`src/rtl/data_pattern_gen_if.sv`:
```
// Pixel timing inputs, pattern controls and registered colour outputs
// of the test-pattern generator, bundled for a single port.
interface data_pattern_gen_if #(
    parameter int DW = 8
);
    logic          VSA;
    logic          DE;
    logic [15:0]   Pixel_Data_Cnt;
    logic [15:0]   Line_Data_Cnt;
    logic [2:0]    Mode_Sel;
    logic          Auto_En;
    logic [3*DW-1:0] Solid_RGB;
    logic [DW-1:0] R;
    logic [DW-1:0] G;
    logic [DW-1:0] B;
    logic          DE_Out;
    logic [2:0]    Cur_Mode;

    modport master (
        output VSA, DE, Pixel_Data_Cnt, Line_Data_Cnt,
        output Mode_Sel, Auto_En, Solid_RGB,
        input  R, G, B, DE_Out, Cur_Mode
    );

    modport slave (
        input  VSA, DE, Pixel_Data_Cnt, Line_Data_Cnt,
        input  Mode_Sel, Auto_En, Solid_RGB,
        output R, G, B, DE_Out, Cur_Mode
    );
endinterface

```
`src/rtl/data_pattern_gen.sv`:
```
// Video test-pattern generator: solid, colour bars, ramp, checker,
// border and flicker, selected per frame manually or by auto-cycle.
module data_pattern_gen #(
    parameter int DW         = 8,
    parameter int H_ACT      = 800,
    parameter int V_ACT      = 480,
    parameter int FRAME_HOLD = 60
) (
    input  logic Sys_Clock,
    input  logic Reset,
    data_pattern_gen_if.slave bus
);
    localparam int          BW       = H_ACT / 8;
    localparam logic [15:0] BW_W     = 16'(BW);
    localparam logic [15:0] HOLD_MAX = 16'(FRAME_HOLD - 1);
    localparam logic [15:0] H_LAST   = 16'(H_ACT - 1);
    localparam logic [15:0] V_LAST   = 16'(V_ACT - 1);
    localparam logic [DW-1:0] FULL   = {DW{1'b1}};

    logic            vsa_d;
    logic [2:0]      cur_mode;
    logic [15:0]     hold_cnt;
    logic [DW-1:0]   frame_cnt;
    logic [3*DW-1:0] solid_q;

    logic            frame_start;
    logic [2:0]      mode_nxt;
    logic [15:0]     hold_nxt;
    logic [DW-1:0]   frame_nxt;
    logic [3*DW-1:0] solid_nxt;

    logic [15:0]     bar_q;
    logic [2:0]      bar_idx;
    logic [2:0]      bar_mask;
    logic [3*DW-1:0] pix_rgb;

    assign frame_start = bus.VSA & ~vsa_d;

    // Per-frame state as it will be after this edge; the pixel path
    // uses it too so a pixel coinciding with frame start sees the new mode.
    always_comb begin
        mode_nxt  = cur_mode;
        hold_nxt  = hold_cnt;
        frame_nxt = frame_cnt;
        solid_nxt = solid_q;
        if (frame_start) begin
            frame_nxt = frame_cnt + 1'b1;
            solid_nxt = bus.Solid_RGB;
            if (!bus.Auto_En) begin
                mode_nxt = bus.Mode_Sel;
                hold_nxt = '0;
            end else if (hold_cnt == HOLD_MAX) begin
                hold_nxt = '0;
                mode_nxt = (cur_mode >= 3'd5) ? 3'd0 : cur_mode + 3'd1;
            end else begin
                hold_nxt = hold_cnt + 16'd1;
            end
        end
    end

    // Colour-bar index, saturating for pixels beyond the eighth bar.
    always_comb begin
        bar_q   = bus.Pixel_Data_Cnt / BW_W;
        bar_idx = (bar_q > 16'd7) ? 3'd7 : bar_q[2:0];
        unique case (bar_idx)
            3'd0:    bar_mask = 3'b111;
            3'd1:    bar_mask = 3'b110;
            3'd2:    bar_mask = 3'b011;
            3'd3:    bar_mask = 3'b010;
            3'd4:    bar_mask = 3'b101;
            3'd5:    bar_mask = 3'b100;
            3'd6:    bar_mask = 3'b001;
            default: bar_mask = 3'b000;
        endcase
    end

    // Pattern colour for the current pixel in the effective mode.
    always_comb begin
        pix_rgb = '0;
        unique case (mode_nxt)
            3'd0: pix_rgb = solid_nxt;
            3'd1: pix_rgb = {{DW{bar_mask[2]}},
                             {DW{bar_mask[1]}},
                             {DW{bar_mask[0]}}};
            3'd2: pix_rgb = {3{bus.Pixel_Data_Cnt[DW-1:0]}};
            3'd3: begin
                if (bus.Pixel_Data_Cnt[5] ^ bus.Line_Data_Cnt[5])
                    pix_rgb = {3{FULL}};
            end
            3'd4: begin
                if (bus.Pixel_Data_Cnt == 16'd0 ||
                    bus.Pixel_Data_Cnt == H_LAST ||
                    bus.Line_Data_Cnt == 16'd0 ||
                    bus.Line_Data_Cnt == V_LAST)
                    pix_rgb = {3{FULL}};
            end
            3'd5: pix_rgb = {3{frame_nxt}};
            default: pix_rgb = '0;
        endcase
    end

    // Frame-level state: sync edge detect, mode, hold and frame counters.
    always_ff @(posedge Sys_Clock) begin
        if (Reset) begin
            vsa_d     <= 1'b1;
            cur_mode  <= '0;
            hold_cnt  <= '0;
            frame_cnt <= '0;
            solid_q   <= '0;
        end else begin
            vsa_d     <= bus.VSA;
            cur_mode  <= mode_nxt;
            hold_cnt  <= hold_nxt;
            frame_cnt <= frame_nxt;
            solid_q   <= solid_nxt;
        end
    end

    // Registered pixel output, blanked outside data enable.
    always_ff @(posedge Sys_Clock) begin
        if (Reset) begin
            bus.R      <= '0;
            bus.G      <= '0;
            bus.B      <= '0;
            bus.DE_Out <= 1'b0;
        end else begin
            bus.DE_Out <= bus.DE;
            if (bus.DE) begin
                bus.R <= pix_rgb[3*DW-1:2*DW];
                bus.G <= pix_rgb[2*DW-1:DW];
                bus.B <= pix_rgb[DW-1:0];
            end else begin
                bus.R <= '0;
                bus.G <= '0;
                bus.B <= '0;
            end
        end
    end

    assign bus.Cur_Mode = cur_mode;

endmodule

```
`src/flat_wrapper.sv`:
```
// flat-port wrapper written by rule: the top's interface ports become plain ports
module data_pattern_gen_flat 
#(
    parameter int DW         = 8,
    parameter int H_ACT      = 800,
    parameter int V_ACT      = 480,
    parameter int FRAME_HOLD = 60
)
  (Sys_Clock, Reset, bus_VSA, bus_DE, bus_Pixel_Data_Cnt, bus_Line_Data_Cnt, bus_Mode_Sel, bus_Auto_En, bus_Solid_RGB, bus_R, bus_G, bus_B, bus_DE_Out, bus_Cur_Mode);
  data_pattern_gen_if #(.DW(DW)) bus_i ();
  input  logic Sys_Clock;
  input  logic Reset;
  input wire logic [$bits(bus_i.VSA)-1:0] bus_VSA;
  input wire logic [$bits(bus_i.DE)-1:0] bus_DE;
  input wire logic [$bits(bus_i.Pixel_Data_Cnt)-1:0] bus_Pixel_Data_Cnt;
  input wire logic [$bits(bus_i.Line_Data_Cnt)-1:0] bus_Line_Data_Cnt;
  input wire logic [$bits(bus_i.Mode_Sel)-1:0] bus_Mode_Sel;
  input wire logic [$bits(bus_i.Auto_En)-1:0] bus_Auto_En;
  input wire logic [$bits(bus_i.Solid_RGB)-1:0] bus_Solid_RGB;
  output wire logic [$bits(bus_i.R)-1:0] bus_R;
  output wire logic [$bits(bus_i.G)-1:0] bus_G;
  output wire logic [$bits(bus_i.B)-1:0] bus_B;
  output wire logic [$bits(bus_i.DE_Out)-1:0] bus_DE_Out;
  output wire logic [$bits(bus_i.Cur_Mode)-1:0] bus_Cur_Mode;
  assign bus_i.VSA = bus_VSA;
  assign bus_i.DE = bus_DE;
  assign bus_i.Pixel_Data_Cnt = bus_Pixel_Data_Cnt;
  assign bus_i.Line_Data_Cnt = bus_Line_Data_Cnt;
  assign bus_i.Mode_Sel = bus_Mode_Sel;
  assign bus_i.Auto_En = bus_Auto_En;
  assign bus_i.Solid_RGB = bus_Solid_RGB;
  assign bus_R = bus_i.R;
  assign bus_G = bus_i.G;
  assign bus_B = bus_i.B;
  assign bus_DE_Out = bus_i.DE_Out;
  assign bus_Cur_Mode = bus_i.Cur_Mode;
  data_pattern_gen #(.DW(DW), .H_ACT(H_ACT), .V_ACT(V_ACT), .FRAME_HOLD(FRAME_HOLD)) u_core (.Sys_Clock(Sys_Clock), .Reset(Reset), .bus(bus_i));
endmodule
```
`config.mk`:
```
export PLATFORM = asap7
export DESIGN_NAME = data_pattern_gen_flat
export DESIGN_NICKNAME = d
export VERILOG_FILES = /design/src/rtl/data_pattern_gen_if.sv /design/src/rtl/data_pattern_gen.sv /design/src/flat_wrapper.sv
export SDC_FILE = /design/constraint.sdc
export NUM_CORES = 1
export LEC_CHECK = 0
export ABC_AREA = 1
export BUFFER_PORTS_ARGS = -buffer_cell BUFx2_ASAP7_75t_R
export CORE_MARGIN = 1.2
export CORE_UTILIZATION = 59
export CORNER = TC
export CTS_CLUSTER_SIZE = 40
export DETAILED_ROUTE_END_ITERATION = 10
export HOLD_SLACK_MARGIN = 8.0
export PLACE_DENSITY = 0.83
export SYNTH_ARGS = -nofsm -noshare
export SYNTH_HDL_FRONTEND = slang
export SYNTH_SLANG_ARGS = --single-unit
```
`constraint.sdc`:
```
# times in ps, capacitances in fF
create_clock -name Sys_Clock -period 1610 [get_ports Sys_Clock]
set_input_delay 402.5 -clock Sys_Clock [delete_from_list [all_inputs] [get_ports Sys_Clock]]
set_output_delay 402.5 -clock Sys_Clock [all_outputs]
set_load 1 [all_outputs]
```
`asap7_excerpts/config.mk`:
```
# From asap7/config.mk (excerpt)
# The design's config.mk overrides what is set with ?=.
export DONT_USE_CELLS          = *x1p*_ASAP7* *xp*_ASAP7*
export DONT_USE_CELLS          += SDF* ICG*
export IO_PLACER_H             ?= M4
export IO_PLACER_V             ?= M5
export PLACE_DENSITY ?= 0.60
export MIN_ROUTING_LAYER       ?= M2
export MIN_CLK_ROUTING_LAYER   ?= M4
export MAX_ROUTING_LAYER       ?= M7
```
`asap7_excerpts/tech.lef`:
```
# From asap7/lef/asap7_tech_1x_201209.lef (excerpt)
LAYER M1
  TYPE ROUTING ;
  DIRECTION VERTICAL ;
  PITCH 0.036 ;
  WIDTH 0.018 ;
END M1
LAYER M2
  TYPE ROUTING ;
  DIRECTION HORIZONTAL ;
  WIDTH 0.018 ;
  PITCH 0.045 0.036 ;
END M2
LAYER M3
  TYPE ROUTING ;
  DIRECTION VERTICAL ;
  PITCH 0.036 ;
  WIDTH 0.018 ;
END M3
LAYER M4
  TYPE ROUTING ;
  DIRECTION HORIZONTAL ;
  PITCH 0.048 ;
  WIDTH 0.024 ;
END M4
LAYER M5
  TYPE ROUTING ;
  DIRECTION VERTICAL ;
  PITCH 0.048 ;
  WIDTH 0.024 ;
END M5
LAYER M6
  TYPE ROUTING ;
  DIRECTION HORIZONTAL ;
  PITCH 0.064 ;
  WIDTH 0.032 ;
END M6
LAYER M7
  TYPE ROUTING ;
  DIRECTION VERTICAL ;
  PITCH 0.064 ;
  WIDTH 0.032 ;
  TYPE ROUTING ;
  DIRECTION VERTICAL ;
END M7
# From asap7/lef/asap7sc7p5t_28_R_1x_220121a.lef (excerpt)
SITE asap7sc7p5t
  CLASS CORE ;
  SIZE 0.054 BY 0.270 ;
END asap7sc7p5t
```
`asap7_excerpts/setRC.tcl`:
```
# From asap7/setRC.tcl (excerpt)
# kohm/um and fF/um, for estimates until the routed wires are extracted.
set_layer_rc -layer M2 -resistance 4.62311E-02 -capacitance 1.84542E-01
set_layer_rc -layer M3 -resistance 3.63251E-02 -capacitance 1.53955E-01
set_layer_rc -layer M4 -resistance 2.03083E-02 -capacitance 1.89434E-01
set_layer_rc -layer M5 -resistance 1.93005E-02 -capacitance 1.71593E-01
set_layer_rc -layer M6 -resistance 1.18619E-02 -capacitance 1.76146E-01
set_layer_rc -layer M7 -resistance 1.25311E-02 -capacitance 1.47030E-01
set_wire_rc -signal -resistance 3.23151E-02 -capacitance 1.73323E-01
set_wire_rc -clock -resistance 5.13971E-02 -capacitance 1.44549E-01
```
`asap7_excerpts/cells.lib`:
```
/* Parts of the Liberty data used for synthesis and timing (excerpt, values as in the source). It
   holds, for a selection of cell families, the type with the most total area after synthesis of run
   1. Some cells of the worst setup path after synthesis of run 1 are included. Delay tables are
   given for some arcs of that path, cut to the rows and columns near its slews and loads. Where
   several tables fit an arc's edges, the slowest sets its delay; tables that set no delay on this
   path are left out. The other tables are samples, cut to their first index points. All files have
   the units and conditions of the first. Other cells, attributes and tables are omitted. */
/* asap7/lib/NLDM/asap7sc7p5t_AO_RVT_TT_nldm_211120.lib.gz */
library (asap7sc7p5t_AO_RVT_TT_nldm_211120) {
  delay_model : table_lookup;
  capacitive_load_unit (1,ff);
  leakage_power_unit : "1pW";
  time_unit : "1ps";
  voltage_unit : "1V";
  input_threshold_pct_fall : 50;
  input_threshold_pct_rise : 50;
  nom_temperature : 25;
  nom_voltage : 0.7;
  output_threshold_pct_fall : 50;
  output_threshold_pct_rise : 50;
  slew_lower_threshold_pct_fall : 10;
  slew_lower_threshold_pct_rise : 10;
  slew_upper_threshold_pct_fall : 90;
  slew_upper_threshold_pct_rise : 90;
  operating_conditions (PVT_0P7V_25C) {
    process : 1;
    temperature : 25;
    voltage : 0.7;
  }
  lu_table_template (delay_template_7x7_x1) {
    variable_1 : input_net_transition;
    variable_2 : total_output_net_capacitance;
  }
  power_lut_template (power_template_7x7_x1) {
    variable_1 : input_transition_time;
    variable_2 : total_output_net_capacitance;
  }
  cell (AOI21x1_ASAP7_75t_R) {
    area : 0.11664;
    leakage_power () {
      value : 126.959;
    }
    pin (Y) {
      direction : output;
      function : "(!A1 * !B) + (!A2 * !B)";
      max_capacitance : 23.04;
      timing () {
        related_pin : "A2";
        timing_sense : negative_unate;
        timing_type : combinational;
        cell_rise (delay_template_7x7_x1) {
          index_1 ("20, 40, 80");
          index_2 ("0.36, 0.72, 1.44, 2.88, 5.76, 11.52");
          values ( \
            "12.4691, 14.1163, 17.1697, 22.8172, 33.9947, 56.2696", \
            "15.6743, 17.6764, 21.3561, 27.8388, 39.3208, 61.6117", \
            "20.0445, 22.7222, 27.3163, 35.4464, 48.9634, 72.4076" \
          );
        }
      }
      internal_power () {
        related_pin : "B";
        when : "(!A1 * !A2)";
        rise_power (power_template_7x7_x1) {
          index_1 ("5, 10, 20");
          index_2 ("0.36, 0.72, 1.44");
          values ( \
            "0.253657, 0.257604, 0.26242", \
            "0.247912, 0.252821, 0.257262", \
            "0.24765, 0.247589, 0.24913" \
          );
        }
      }
    }
    pin (A1) {
      direction : input;
      capacitance : 1.11252;
    }
    pin (A2) {
      direction : input;
      capacitance : 0.963289;
    }
    pin (B) {
      direction : input;
      capacitance : 1.13437;
    }
  }
}
/* asap7/lib/NLDM/asap7sc7p5t_INVBUF_RVT_TT_nldm_220122.lib.gz */
library (asap7sc7p5t_INVBUF_RVT_TT_nldm_211120) {
  lu_table_template (delay_template_7x7_x1) {
    variable_1 : input_net_transition;
    variable_2 : total_output_net_capacitance;
  }
  cell (BUFx6f_ASAP7_75t_R) {
    area : 0.1458;
    pin (Y) {
      direction : output;
      function : "A";
      max_capacitance : 184.32;
      timing () {
        related_pin : "A";
        timing_sense : positive_unate;
        timing_type : combinational;
        cell_fall (delay_template_7x7_x1) {
          index_1 ("5, 10");
          index_2 ("5.76, 11.52, 23.04");
          values ( \
            "18.1043, 21.8641, 28.5753", \
            "19.9362, 23.7036, 30.4251" \
          );
        }
      }
    }
    pin (A) {
      direction : input;
      capacitance : 1.20287;
    }
  }
  cell (INVx1_ASAP7_75t_R) {
    area : 0.04374;
    pin (Y) {
      direction : output;
      function : "!A";
      max_capacitance : 46.08;
      timing () {
        related_pin : "A";
        timing_sense : negative_unate;
        timing_type : combinational;
        cell_rise (delay_template_7x7_x1) {
          index_1 ("10, 20");
          index_2 ("2.88, 5.76");
          values ( \
            "17.3129, 28.738", \
            "21.1646, 32.4575" \
          );
        }
      }
    }
    pin (A) {
      direction : input;
      capacitance : 0.619928;
    }
  }
}
/* asap7/lib/NLDM/asap7sc7p5t_OA_RVT_TT_nldm_211120.lib.gz */
library (asap7sc7p5t_OA_RVT_TT_nldm_211120) {
  lu_table_template (delay_template_7x7_x1) {
    variable_1 : input_net_transition;
    variable_2 : total_output_net_capacitance;
  }
  cell (OAI21x1_ASAP7_75t_R) {
    area : 0.11664;
    pin (Y) {
      direction : output;
      function : "(!A1 * !A2) + (!B)";
      max_capacitance : 46.08;
      timing () {
        related_pin : "A2";
        timing_sense : negative_unate;
        timing_type : combinational;
        cell_fall (delay_template_7x7_x1) {
          index_1 ("20, 40");
          index_2 ("0.72, 1.44, 2.88");
          values ( \
            "11.1191, 13.4981, 17.8524", \
            "14.0621, 16.9359, 21.9755" \
          );
        }
      }
    }
    pin (A1) {
      direction : input;
      capacitance : 1.1124;
    }
    pin (A2) {
      direction : input;
      capacitance : 0.952497;
    }
    pin (B) {
      direction : input;
      capacitance : 1.25069;
    }
  }
}
/* asap7/lib/NLDM/asap7sc7p5t_SEQ_RVT_TT_nldm_220123.lib */
library (asap7sc7p5t_SEQ_RVT_TT_nldm_220123) {
  power_lut_template (passive_power_template_7x1) {
    variable_1 : input_transition_time;
  }
  cell (DFFHQNx1_ASAP7_75t_R) {
    area : 0.2916;
    leakage_power () {
      value : 229.737;
    }
    pin (QN) {
      direction : output;
      function : "IQN";
      max_capacitance : 46.08;
    }
    pin (CLK) {
      direction : input;
      capacitance : 0.474736;
      internal_power () {
        when : "(!D * !QN)";
        fall_power (passive_power_template_7x1) {
          index_1 ("5, 10");
          values ( \
            "0.573837, 0.570405" \
          );
        }
      }
    }
    pin (D) {
      direction : input;
      capacitance : 0.558822;
    }
    ff (IQN,IQNN) {
      clocked_on : "CLK";
      next_state : "!D";
    }
  }
}
/* asap7/lib/NLDM/asap7sc7p5t_SIMPLE_RVT_TT_nldm_211120.lib.gz */
library (asap7sc7p5t_SIMPLE_RVT_TT_nldm_211120) {
  lu_table_template (delay_template_7x7_x1) {
    variable_1 : input_net_transition;
    variable_2 : total_output_net_capacitance;
  }
  cell (NAND2x1_ASAP7_75t_R) {
    area : 0.08748;
    pin (Y) {
      direction : output;
      function : "(!A) + (!B)";
      max_capacitance : 46.08;
      timing () {
        related_pin : "B";
        timing_sense : negative_unate;
        timing_type : combinational;
        cell_fall (delay_template_7x7_x1) {
          index_1 ("20, 40, 80, 160");
          index_2 ("0.72, 1.44");
          values ( \
            "10.2158, 13.1088", \
            "12.9037, 16.8992", \
            "15.9811, 21.3879", \
            "19.2702, 26.6206" \
          );
        }
      }
    }
    pin (A) {
      direction : input;
      capacitance : 0.990183;
    }
    pin (B) {
      direction : input;
      capacitance : 0.990331;
    }
  }
  cell (NOR2x1_ASAP7_75t_R) {
    area : 0.08748;
    leakage_power () {
      value : 82.0628;
    }
    pin (Y) {
      direction : output;
      function : "(!A * !B)";
      max_capacitance : 46.08;
    }
    pin (A) {
      direction : input;
      capacitance : 1.00136;
    }
    pin (B) {
      direction : input;
      capacitance : 1.01718;
    }
  }
  cell (NOR2x2_ASAP7_75t_R) {
    area : 0.1458;
    pin (Y) {
      direction : output;
      function : "(!A * !B)";
      max_capacitance : 92.16;
      timing () {
        related_pin : "B";
        timing_sense : negative_unate;
        timing_type : combinational;
        cell_fall (delay_template_7x7_x1) {
          index_1 ("20, 40");
          index_2 ("1.44, 2.88, 5.76");
          values ( \
            "11.8038, 14.945, 20.0166", \
            "15.4181, 19.7415, 26.3428" \
          );
        }
      }
    }
    pin (A) {
      direction : input;
      capacitance : 1.93079;
    }
    pin (B) {
      direction : input;
      capacitance : 2.05083;
    }
  }
  cell (XOR2x1_ASAP7_75t_R) {
    area : 0.17496;
    pin (Y) {
      direction : output;
      function : "(A * !B) + (!A * B)";
      max_capacitance : 46.08;
      timing () {
        related_pin : "A";
        timing_sense : positive_unate;
        timing_type : combinational;
        when : "!B";
        cell_fall (delay_template_7x7_x1) {
          index_1 ("10, 20, 40");
          index_2 ("0.72, 1.44, 2.88");
          values ( \
            "24.0572, 26.0569, 29.4054", \
            "26.6104, 28.6239, 31.9587", \
            "31.2756, 33.2903, 36.6917" \
          );
        }
      }
    }
    pin (A) {
      direction : input;
      capacitance : 1.519;
    }
    pin (B) {
      direction : input;
      capacitance : 1.52258;
    }
  }
}
```
---- The excerpt's cells in the synthesized netlist of run 1 ----
cells by type
  cell type         count  area (µm²)
  DFFHQNx1          77     22.453
  AOI21x1           55     6.415
  NOR2x1            70     6.124
  NAND2x1           65     5.686
  INVx1             103    4.505
  OAI21x1           34     3.966
  NOR2x2            7      1.021
  XOR2x1            3      0.525
  BUFx6f            2      0.292
  other types (25)  256    29.335
  all cells         672    80.321

---- Slew, load and delay along the worst setup path after synthesis of run 1 ----
OpenSTA, ideal clock, no wires.
launch
  path kind ............................... input to register
  input arrival ........................... 402.5 ps
arcs
  cell type        pins     transitions   input transition (ps)  fanout  load (fF)  arc delay (ps)
  BUFx6f           A -> Y   fall -> fall  0.0                    6       6.86       17.0
  NOR2x2           B -> Y   fall -> rise  12.5                   4       3.34       14.6
  AOI21x1          A2 -> Y  rise -> fall  19.8                   3       2.97       17.9
  AOI21x1          A2 -> Y  fall -> rise  24.7                   5       5.07       32.6
  AOI21x1          A1 -> Y  rise -> fall  51.1                   5       5.73       37.1
  NOR2x1           B -> Y   fall -> rise  47.5                   1       1.02       18.6
  NOR2x1           B -> Y   rise -> fall  22.9                   1       2.04       17.7
  NOR2x2           B -> Y   fall -> rise  19.5                   4       5.10       20.3
  NOR2x2           B -> Y   rise -> fall  29.2                   5       4.90       21.2
  OAI21x1          A1 -> Y  fall -> rise  23.6                   3       2.73       24.3
  OAI21x1          A2 -> Y  rise -> fall  34.8                   1       0.99       14.3
  NAND2x1          B -> Y   fall -> rise  15.7                   4       3.86       25.0
  [15 not listed]  n/a      n/a           n/a                    n/a     n/a        n/a
  OAI21x1          A2 -> Y  fall -> rise  16.2                   5       6.45       35.7
  NOR3x2           A -> Y   rise -> fall  62.4                   3       3.23       26.2
  OAI21x1          A1 -> Y  fall -> rise  26.7                   6       5.19       35.0
  NAND2x1          B -> Y   rise -> fall  53.3                   1       0.62       13.3
  INVx1            A -> Y   fall -> rise  16.1                   2       3.00       20.1
  NOR2x2           B -> Y   rise -> fall  29.5                   3       4.10       19.7
  NOR2x2           B -> Y   fall -> rise  24.9                   3       3.04       17.5
  AOI21x1          A1 -> Y  rise -> fall  21.7                   3       3.51       21.5
  XOR2x1           A -> Y   fall -> fall  29.4                   1       1.01       29.6
  NOR2x1           B -> Y   fall -> rise  21.1                   1       1.11       14.4
  OAI21x1          A1 -> Y  rise -> fall  17.4                   8       7.70       30.7
  AOI21x1          A2 -> Y  fall -> rise  52.4                   1       0.56       18.2
end of the path
  arrival ................................. 1259.7 ps
  data required time ...................... 1588.5 ps
  path slack .............................. 328.8 ps

==> results.md, run 1 <==
* Mean Syn Cell Area at 0.120 um2
* M3 routed WL at 736 um
* Final TNS setup at 0 ps
* Most common cell on crit path: AOI21x1
* # IOs at 92
* First-pass GRT wire length at 2480 um
* Gr usage total at 0.0935
* CP required at approximately 1700 ps
* GR Overflow Total at 0
* Simple-Gate Fraction of Synth Area at 0.301
* Post-synthesis adder-cell area fraction at 0
* Routed vias/inst at 6.86
* DRT iter0 DRCs at 100
* Setup ws final at between 300 and 400 ps
* Fin. Hold Viols at 0
* Synth-to-Final Area Change at 12.0%
* Share of post-route cells with drive strength above 1 at 0.329
* Die ar. at 198 um2
* CTS Buffer Depth at 2
* Type of the most critical hold path: reg -> reg
* Comb pwr share at 0.727
* First-pass DRT Iterations at 4
* Register area share after synthesis at 0.280
* Area contributors post-synth: DFFHQNx1 (28%), AOI21x1 (8.0%), NOR2x1 (7.6%), NAND2x1 (7.1%), OA21x2 (6.9%)
* Worst R2R Setup Slack at approximately 1100 ps
* DIE HEIGHT at 14.1 um
* Clock-pin slew on the worst setup and hold paths at 24 ps
* Compound-cell area share of the yosys netlist at 0.257
* Power Dens Cells at 4130 nW/um2
* Sequential fraction of design power at 0.157
* DRC viols at 0
* Hold Buf Count CTS at 0
* Post-synthesis instance total at 672
* Vias in the first global route at about 5.6k
* Setup crit start kind: input port
* Async SR Flop Fraction at 0
* Critical-path top delay cell: NAND3x1
* WL M4 at 134 um
* Data arrival, critical path at 1361 ps
* Post-CTS Resized at 0
* Fillers at 701
* Clock sink count at 77
* Slew HR at 0.362
* Cell Rows at 42
* Post-CTS Setup Bufs at 0
* Main combinational cell family by area after synthesis: simple AND/OR/NAND/NOR gates
* Max-cap violations at 0
* R2R depth at 16
* TritonCTS buffer count at 9
* Outcome: finished clean
* Final ANT Viol Nets at 0
* Kind of critical path: in -> reg
* RSZ-0062 raised after global routing: false
* Port Buffers at 91
* Post-synth top area cell: DFFHQNx1
* Ys flop type: DFFHQNx1
* Pre-CTS setup slack at 248 ps
* Fin crit period at 1307 ps
* Top-count cell post-synth: INVx1
* Mapped Area at 80.3 um2
* Hold path cells at 2
* TritonCTS clock tree: done
* Core Box Area at ~130 um2
* Clock latency on the worst-skew pair at 63 ps
* Post-DP HPWL at approximately 1200 um
* Yosys warns at 1
* VDD IR-drop max at 0.00309 V
* Routed wire length at 1480 um
* Final setup vio count at 0
* Library cells used by synthesis at 34
* Ant. Diodes at 0
* Max Slew Vio Count at 0
* P_sw at between 0.15 and 0.2 mW
* Synthesis-stage register bit count at 77
* Sw frac at 0.490
* Top layer in use: M5
* Worst-Margin Slew at 204 ps
* Int Power at 0.189 mW
* Via Count at between 5k and 6k
* Post-synth top area share at 0.280
* Root Driver: BUFx4
* Routability congestion estimate at 0.572
* Xor/xnor share of the synthesized area at 0.0804
* Top cells by count, synth: INVx1 (103), DFFHQNx1 (77), NOR2x1 (70), NAND2x1 (65), AOI21x1 (55)
* Nets at just over 800
* Largest net degree at the start of global routing at 64
* CP Capture Type: flop
* Max Fanout on Critical Path at 8
* Clock power share at 0.116
* FMAX at 765 MHz
* Final period utilization at 0.812
* Starting Density at 0.610
* Max stage delay on crit path at approximately 51 ps
* M2 Wirelength at between 500 and 600 um
* Setup Skew at about 4.7 ps
* Die W at around 14 um
* Drt wl/cell at between 1.5 and 2 um
* CTS H-Tree Depth at 3
* Syn nets at 736
* LEAKAGE at 75.6 nW
==> worst paths after layout <==
| check | startpoint | to |
|---|---|---|
| setup / recovery | bus_Pixel_Data_Cnt[11] | u_core.bus.B[3] |
| hold reg to reg | u_core.solid_q[1] | u_core.solid_q[1] |
| setup reg to reg | u_core.hold_cnt[10] | u_core.bus.B[3] |
| hold / removal | u_core.solid_q[1] | u_core.solid_q[1] |
==> cells by family after synthesis <==
group                     after synthesis
xor gates and xnor gates               40
AOI/OAI and AO/OA                     179
and+or+nand+nor                       245
buffers and inverters                 131
DFF                                    77
==> layout make-up <==
| class | instances | area, um2 | area share |
|---|---|---|---|
| Multi-Input combinational cell | 464 | 51.3 | 0.570 |
| Clock buffer | 15 | 2.03 | 0.0225 |
| Sequential cell | 77 | 22.5 | 0.250 |
| Tap cell | 84 | 2.45 | 0.0272 |
| Clock inverter | 1 | 0.0729 | 0.000811 |
| Inverter | 109 | 4.86 | 0.0540 |
| Timing Repair Buffer | 93 | 6.81 | 0.0757 |
==> state kept, by name, summed over array words and instances, names as in the netlist <==
register             count
u_core.frame_cnt         8
u_core.vsa_d             1
u_core.solid_q          24
u_core.bus.DE_Out        1
u_core.bus.Cur_Mode      3
u_core.hold_cnt         16
u_core.bus.G             8
u_core.bus.R             8
u_core.bus.B             8
==> power by group through the flow <==
stage | registers [mW] | clock network, mW | logic (mW)
after CTS | 0.0585 | 0.0430 | 0.272
final | 0.0584 | 0.0431 | 0.270
after global placement | 0.0608 | 0 | 0.266
after floorplan | 0.0608 | 0 | 0.251
after detailed placement | 0.0609 | 0 | 0.272
after global routing | 0.0585 | 0.0447 | 0.284
==> worst max-delay path: cells and delay by family <==
family	cells	cell delay [ps]
AOI/OAI and AO/OA	13	399
buffers and inverters	5	118
xor gates and xnor gates	2	69
and+or+nand+nor	16	361
==> per-stage QoR <==
step           cell area (um2)  utilization  hold slack [ps]  std cells  power, mW
2_1_floorplan             80.3            -             64.7        672      0.312
3_3_place_gp              87.8        0.667             65.7        827      0.327
5_1_grt                   89.9        0.683             67.9        843      0.387
6_report                  89.9        0.683             66.2        843      0.372
3_5_place_dp              87.8        0.667             65.9        827      0.333
4_1_cts                   89.9        0.683             66.2        843      0.374
==> placed cells by master (no fill, tap or decap), types with 4 or more instances in the layout <==
cell | netlist | final
INVx1 | 103 | 103
BUFx2 | 20 | 93
DFFHQNx1 | 77 | 77
NOR2x1 | 70 | 70
NAND2x1 | 65 | 65
AOI21x1 | 55 | 55
OA21x2 | 54 | 54
OAI21x1 | 34 | 34
XOR2x2 | 32 | 32
AND3x1 | 26 | 26
AND2x2 | 22 | 22
AO21x1 | 14 | 14
OR3x1 | 11 | 11
BUFx4 | 0 | 9
NAND3x1 | 8 | 8
AND5x1 | 7 | 7
NOR2x2 | 7 | 7
AOI221x1 | 7 | 7
NOR3x1 | 7 | 7
AND4x1 | 6 | 6
INVx2 | 6 | 6
OA211x2 | 5 | 5
XNOR2x2 | 5 | 5
OR4x1 | 4 | 4
NAND2x2 | 4 | 4
AOI211x1 | 4 | 4
==> layer usage <==
metal | global-route usage | up-vias
M1 | - | 2359
M2 | 0.212 | 3064
M3 | 0.194 | 301
M4 | 0.0153 | 63
M5 | 0.0318 | 0
M6 | 0 | 0
M7 | 0 | -
No activity file was read; power rests on OpenSTA's default activity.
==> inputs of run 2 (changes only) <==
- ABC_AREA: 1 -> 0
- clock period: 1610 -> 1250 ps (I/O delays scaled with it)
==> results.md, run 2 <==
* DRT iter0 DRCs at 204 (+100%)
* Ys flop type: DFFHQNx1
* Setup Skew at 4.44 ps (-0.270 ps)
* Worst-Margin Slew at 237 ps (+32.6 ps)
* Fillers at 717 (+2.3%)
* Top-count cell post-synth: DFFHQNx1
* Critical-path top delay cell: XNOR2x2
* Post-synth top area share at 0.271 (-0.00889)
* Cells after DPL at 820 (-0.85%)
* Hold path start: u_core.hold_cnt[2]
* Kind of critical path: in -> reg
* Async SR Flop Fraction at 0 (unchanged)
* Hold Path End: u_core.hold_cnt[2]
* Nets at 809 (-1.1%)
* Post-DP HPWL at 1360 um (+15%)
* Syn nets at 737 (+0.14%)
* First-pass GRT wire length at 2750 um (+11%)
* Final period utilization at 0.890
* Mapped Area at 83.0 um2 (+3.3%)
* Die ar. at 203 um2 (+2.7%)
* Die W at 14.3 um (+1.4%)
* Finished Layout Cells at 836 (-0.83%)
* Drt wl/cell at 2.06 um (+18%)
* Most common cell after layout, fill and taps aside: BUFx2
* Register area share after synthesis at 0.271 (-0.00889)
* Power Dens Cells at 3200 nW/um2 (-23%)
* FF-to-FF End: u_core.bus.B[4]
* Type of the most critical hold path: reg -> reg
* VDD IR-drop max at 0.00138 V (-55%)
* Commonest non-fill, non-tap cells in the layout: BUFx2 (91), DFFHQNx1 (77), AO21x1 (70)
* CTS Buffer Depth at 2 (unchanged)
* CTS H-Tree Depth at 3 (unchanged)
* Pre-CTS setup slack at 77.1 ps (-171 ps)
* Worst R2R Setup Slack at 713 ps (-350 ps)
* CP Capture Type: flop
* Slew HR at 0.261 (-0.102)
* CP Cell Sequence: BUFx2, INVx1, OAI22x1, AOI221x1, OR3x1, AO221x2, OR3x1, OA211x2, AO32x1, XNOR2x2, AOI21x1, NAND3x2, AND3x4, AOI211x1, AO22x2, OA21x2, XNOR2x1, AO221x1, OA211x2, XNOR2x2, OA21x2
* Post-CTS Resized at 0 (unchanged)
* TritonCTS buffer count at 9 (unchanged)
* Library cells used by synthesis at 54 (+59%)
* Final setup vio count at 0 (unchanged)
* Starting Density at 0.607 (-0.00308)
* Fin area at 91.1 um2 (+1.3%)
* Post-synth top area cell: DFFHQNx1
* Mean Syn Cell Area at 0.123 um2 (+3.1%)
* Gr usage total at 0.0997 (+0.00622)
* First-pass DRT Iterations at 4 (unchanged)
* LEAKAGE at 80.9 nW (+6.9%)
* Outcome: finished clean
* Post-placement cell area at 89.1 um2 (+1.5%)
* # IOs at 92 (unchanged)
* Via Count at 6460 (+12%)
* Post-synthesis instance total at 673 (+0.15%)
* Hold Buf Count CTS at 0 (unchanged)
* Final ANT Viol Nets at 0 (unchanged)
* Clock-pin slew on the worst setup and hold paths at 27 ps (+2 ps)
* TritonCTS clock tree: done
* Vias in the first global route at 5921 (+6.1%)
* Post-CTS Setup Bufs at 0 (unchanged)
* Ant. Diodes at 0 (unchanged)
* R2R depth at 11 (-5)
* Clock latency on the worst-skew pair at 65 ps (+2 ps)
* Max-cap violations at 0 (unchanged)
* FMAX at 899 MHz
* Final Core Density at 0.667 (-0.0163)
* Top cells by count, synth: DFFHQNx1 (77), AO21x1 (70), AND2x2 (55), INVx1 (52), OA21x2 (51)
* RSZ-0062 raised after global routing: false
* Largest registers: u_core.solid_q: 24 flops, u_core.hold_cnt: 16 flops
* Setup ws final at 138 ps (-166 ps)
* Setup crit start kind: input port
* Cell Rows at 43 (+2.4%)
* Max reg flops at 24 (unchanged)
* Most flops, register: u_core.solid_q
* Total power at 0.292 mW (-22%)
* Largest net degree at the start of global routing at 50 (-22%)
* Yosys warns at 1 (unchanged)
* Routed vias/inst at 7.73 (+13%)
* Synth-to-Final Area Change at 9.84%
* Clock sink count at 77 (unchanged)
* DIE HEIGHT at 14.3 um (+1.4%)
* CP required at 1301 ps (-363 ps)
* Fin. Hold Viols at 0 (unchanged)
* Reg2Reg Launch Point: u_core.vsa_d
* Port Buffers at 91 (unchanged)
* DRC viols at 0 (unchanged)
* Synthesis-stage register bit count at 77 (unchanged)
* GR Overflow Total at 0 (unchanged)
* Area contributors post-synth: DFFHQNx1 (27%), AO21x1 (7.4%), OA21x2 (6.3%), AND2x2 (5.8%), NAND2x1 (4.0%)
* Hold path cells at 1 (-1)
* Max Fanout on Critical Path at 17 (+9)
* Max stage delay on crit path at 54 ps (+3 ps)
* Share of post-route cells with drive strength above 1 at 0.400 (+0.0706)
* Final TNS setup at 0 ps (unchanged)
* Max Slew Vio Count at 0 (unchanged)
* Root Driver: BUFx4
* Data arrival, critical path at 1163 ps (-198 ps)
* Routed wire length at 1720 um (+17%)
* Routability congestion estimate at 0.615 (+7.6%)
* Fin crit period at 1112 ps
* Core Box Area at 137 um2 (+3.8%)
* Hold_ws at 67.4 ps (+1.16 ps)
-- run 2: changes by cell type in the layout (fill, tap and decap cells not counted), sizes merged, moves of 16 or more --
cell	before	now
AO21	14	72
INV	110	60
AOI21	55	9
NOR2	77	35
AND2	22	57
NAND2	69	38
XOR2	35	9
OR3	11	31
OR2	3	21
OR4	4	20
-- run 2: layer usage --
| metal | up-vias | share of wire | wire (um) | track usage |
|---|---|---|---|---|
| M4 | 72 | 0.097 | 167 | 0.0219 |
| M6 | 0 | 0 | 0 | 0 |
| M5 | 0 | 0.038 | 66 | 0.0324 |
| M2 | 3383 | 0.37 | 637 | 0.225 |
| M7 | - | 0 | 0 | 0 |
| M3 | 425 | 0.49 | 849 | 0.203 |
| M1 | 2580 | - | - | - |
-- run 2: worst max-delay path by stage --
stage / startpoint / endpoint / slack, ps / cells past startpoint
3_3_place_gp: bus_Pixel_Data_Cnt[11] / u_core.bus.B[3] / 100 / 21
2_1_floorplan: bus_Pixel_Data_Cnt[15] / u_core.bus.B[7] / 165 / 23
5_1_grt: bus_Pixel_Data_Cnt[15] / u_core.bus.B[0] / 108 / 21
3_5_place_dp: bus_Pixel_Data_Cnt[15] / u_core.bus.B[0] / 77 / 21
4_1_cts: bus_Pixel_Data_Cnt[15] / u_core.bus.B[0] / 149 / 21
6_report: bus_Pixel_Data_Cnt[15] / u_core.bus.B[7] / 138 / 21
-- run 2: logic make-up after synthesis --
logic type,after synthesis,share of synthesized area
buffers and inverters,85,0.0657
adder cells (fa/ha/maj),1,0.00176
flip-flops,77,0.271
AND/OR/NAND/NOR,265,0.307
XOR/XNOR,16,0.0311
AO/OA/AOI/OAI,229,0.324
-- run 2: critical path: cells and delay by family --
| kind | cells | cell delay (ps) |
|---|---|---|
| xor+xnor | 3 | 130 |
| buf+inv | 2 | 77 |
| compound gates | 12 | 482 |
| simple gates | 4 | 152 |
-- run 2: final cells by class --
| cell class | count | area, um2 | area share |
|---|---|---|---|
| multi-input combinational | 511 | 55.1 | 0.604 |
| clock buffer | 10 | 1.36 | 0.0149 |
| tap | 86 | 2.51 | 0.0275 |
| timing repair buffer | 92 | 6.72 | 0.0738 |
| sequential | 77 | 22.5 | 0.246 |
| inverter | 54 | 2.39 | 0.0262 |
| clock inverter | 6 | 0.642 | 0.00704 |
-- run 2: power breakdown --
part           internal [mW]  switching (mW)  leakage [nW]
clock network         0.0240          0.0294          2.61
logic                 0.0724          0.0894          61.3
registers             0.0753        0.000847          17.0
==> inputs of run 3 (changes only) <==
- BUFFER_PORTS_ARGS: -buffer_cell BUFx2_ASAP7_75t_R -> -buffer_cell BUFx4_ASAP7_75t_R
- CORE_UTILIZATION: 59 -> 35
- PLACE_DENSITY: 0.83 -> not set
==> results.md, run 3 (synthesis results as in run 2) <==
* Final setup vio count at 0 (unchanged)
* Max-cap violations at 0 (unchanged)
* Port Buffers at 91 (unchanged)
* DRT iter0 DRCs at 247 (+21%)
* Vias in the first global route at 5884 (-0.62%)
* Share of post-route cells with drive strength above 1 at 0.399 (-0.000801)
* Sw frac at 0.389 (-0.0210)
* Clock sink count at 77 (unchanged)
* FMAX at 905 MHz (+0.68%)
* Setup Skew at 4.15 ps (-0.293 ps)
* Final TNS setup at 0 ps (unchanged)
* Hold path cells at 1 (unchanged)
* DIE HEIGHT at 17.8 um (+25%)
* Fin crit period at 1105 ps (-7.50 ps)
* Die W at 17.8 um (+25%)
* TritonCTS buffer count at 9 (unchanged)
* Fin. Hold Viols at 0 (unchanged)
* Slew HR at 0.262 (+0.00165)
* Worst-Margin Slew at 236 ps (-0.528 ps)
* LEAKAGE at 86.9 nW (+7.4%)
* Fillers at 1103 (+54%)
* Data arrival, critical path at 1155 ps (-8 ps)
* Post-DP HPWL at 1470 um (+8.0%)
* Final ANT Viol Nets at 0 (unchanged)
* Ant. Diodes at 0 (unchanged)
* Clock power share at 0.195 (+0.012)
* Hold Path End: u_core.hold_cnt[2]
* Routed vias/inst at 7.46 (-3.4%)
* P_sw at 0.116 mW (-3.1%)
* FF+latch area at 22.5 um2 (unchanged)
* Int Power at 0.182 mW (+5.8%)
* Post-CTS Setup Bufs at 0 (unchanged)
* Most flops, register: u_core.solid_q
* Critical-path top delay cell: XNOR2x2
* RSZ-0062 raised after global routing: false
* GR Overflow Total at 0 (unchanged)
* Max reg flops at 24 (unchanged)
* CP Cell Sequence: BUFx4, OR3x2, OAI22x1, AOI221x1, OR3x1, AO221x2, OR3x1, OA211x2, AO32x1, XNOR2x2, AOI21x1, NAND3x2, AND3x4, AOI211x1, AO22x2, OA21x2, XNOR2x1, AO21x1, AOI211x1, OA21x2, OA21x2
* Starting Density at 0.358 (-0.249)
* Max stage delay on crit path at 53 ps (about the same)
* Most common cell on crit path: OA21x2
* Commonest non-fill, non-tap cells in the layout: BUFx4 (100), DFFHQNx1 (77), AO21x1 (70)
* DRC viols at 0 (unchanged)
* Clock latency on the worst-skew pair at 63 ps (about the same)
* Clock-pin slew on the worst setup and hold paths at 26 ps (about the same)
* Hold path start: u_core.hold_cnt[2]
* Routability congestion estimate at 0.555 (-9.8%)
* Final period utilization at 0.884 (-0.00600)
* Multi-input gate area at 55.1 um2 (unchanged)
* Nets at 808 (-0.12%)
* First-pass DRT Iterations at 5 (+1)
* CTS H-Tree Depth at 3 (unchanged)
* Root Driver: BUFx4
* CP Capture Type: flop
* Synth-to-Final Area Change at 14.1%
* Sequential fraction of design power at 0.256 (-0.005)
* CP top delay family: compound AO/OA/AOI/OAI gates
* Finished Layout Cells at 861 (+3.0%)
* Reg2Reg Launch Point: u_core.vsa_d
* Gr usage total at 0.0687 (-0.0310)
* Kind of critical path: in -> reg
* VDD IR-drop max at 0.00108 V (-22%)
* Routed wire length at 1840 um (+7.2%)
* Power Dens Cells at 3150 nW/um2 (-1.6%)
* Die ar. at 317 um2 (+56%)
* R2R depth at 11 (unchanged)
* CP required at 1300 ps (about the same)
* Type of the most critical hold path: reg -> reg
* Core Box Area at 232 um2 (+70%)
* Setup ws final at 145 ps (+7.50 ps)
* Via Count at 6426 (-0.53%)
* Max Fanout on Critical Path at 12 (-5)
* Cells after DPL at 845 (+3.0%)
* Largest registers: u_core.solid_q: 24 flops, u_core.hold_cnt: 16 flops
* First-pass GRT wire length at 2930 um (+6.7%)
* TritonCTS clock tree: done
* Drt wl/cell at 2.14 um (+4.0%)
* Comb pwr share at 0.549 (-0.006)
* WP buf/inv at 1 (-1)
* Hold Buf Count CTS at 0 (unchanged)
* Pre-CTS setup slack at 82.1 ps (+4.95 ps)
* Outcome: finished clean
* CTS Buffer Depth at 2 (unchanged)
* FF-to-FF End: u_core.bus.B[2]
* Setup crit start kind: input port
* Post-CTS Resized at 0 (unchanged)
* Largest net degree at the start of global routing at 50 (unchanged)
* # IOs at 92 (unchanged)
* Max Slew Vio Count at 0 (unchanged)
* Cell Rows at 56 (+30%)
* Worst R2R Setup Slack at 700 ps (-13 ps)
* Most common cell after layout, fill and taps aside: BUFx4
run 3: changes by cell type in the layout (fill, tap and decap cells not counted):
cell    before  now
BUFx10       0    2
BUFx2       91    0
BUFx3        1    0
BUFx4        9  100
BUFx4f       0    2
INVx3        1    0
INVx5        1    2
INVx6        4    0
run 3: per-stage QoR:
| step | area, um2 | hold WS (ps) | util | total power, mW |
|---|---|---|---|---|
| floorplan | 83.0 | 63.0 | - | 0.229 |
| global placement | 92.5 | 66.9 | 0.399 | 0.240 |
| detailed placement | 92.5 | 68.1 | 0.399 | 0.242 |
| CTS | 94.7 | 68.6 | 0.408 | 0.298 |
| global route | 94.7 | 71.1 | 0.408 | 0.308 |
| finish | 94.7 | 68.5 | 0.408 | 0.298 |
run 3: layer usage:
metal / track usage / wire length, um / up-vias
M1: - / - / 2579
M3: 0.139 / 904 / 362
M5: 0.0180 / 49 / 0
M7: 0 / 0 / -
M6: 0 / 0 / 0
M2: 0.160 / 741 / 3450
M4: 0.0166 / 148 / 35
run 3: worst max-delay path by stage:
stage	start	endpoint	slack, ps	cells past startpoint
2_1_floorplan	bus_Pixel_Data_Cnt[15]	u_core.bus.B[7]	165	23
3_3_place_gp	bus_Pixel_Data_Cnt[11]	u_core.bus.B[7]	100	21
3_5_place_dp	bus_Pixel_Data_Cnt[11]	u_core.bus.B[1]	82	21
4_1_cts	bus_Pixel_Data_Cnt[11]	u_core.bus.B[1]	154	21
5_1_grt	bus_Pixel_Data_Cnt[11]	u_core.bus.B[2]	123	21
6_report	bus_Pixel_Data_Cnt[11]	u_core.bus.B[2]	145	21
run 3: power by group through the flow:
| stage | logic [mW] | clock network (mW) | registers (mW) |
|---|---|---|---|
| 2_1_floorplan | 0.149 | 0 | 0.0793 |
| 3_3_place_gp | 0.161 | 0 | 0.0794 |
| 6_report | 0.164 | 0.0580 | 0.0762 |
| 3_5_place_dp | 0.163 | 0 | 0.0794 |
| 5_1_grt | 0.171 | 0.0608 | 0.0763 |
| 4_1_cts | 0.163 | 0.0587 | 0.0762 |
run 3: worst reg2reg max path: stages, from the launching register on:
cell and delay, ps:
DFFHQNx1 61, AND2x2 88, NAND2x1 70, AO221x1 33
OA211x2 38, INVx1 20, OR4x1 43, OR5x2 57
AO21x1 27, AOI211x1 43, OA21x2 38, OA21x2 22
run 3: cell type report:
cell class                      instances  share of cell area
Multi-Input combinational cell        511               0.582
Sequential cell                        77               0.237
Timing Repair Buffer                   91              0.0981
Tap cell                              112              0.0345
Inverter                               54              0.0253
Clock buffer                           14              0.0211
Clock inverter                          2             0.00216
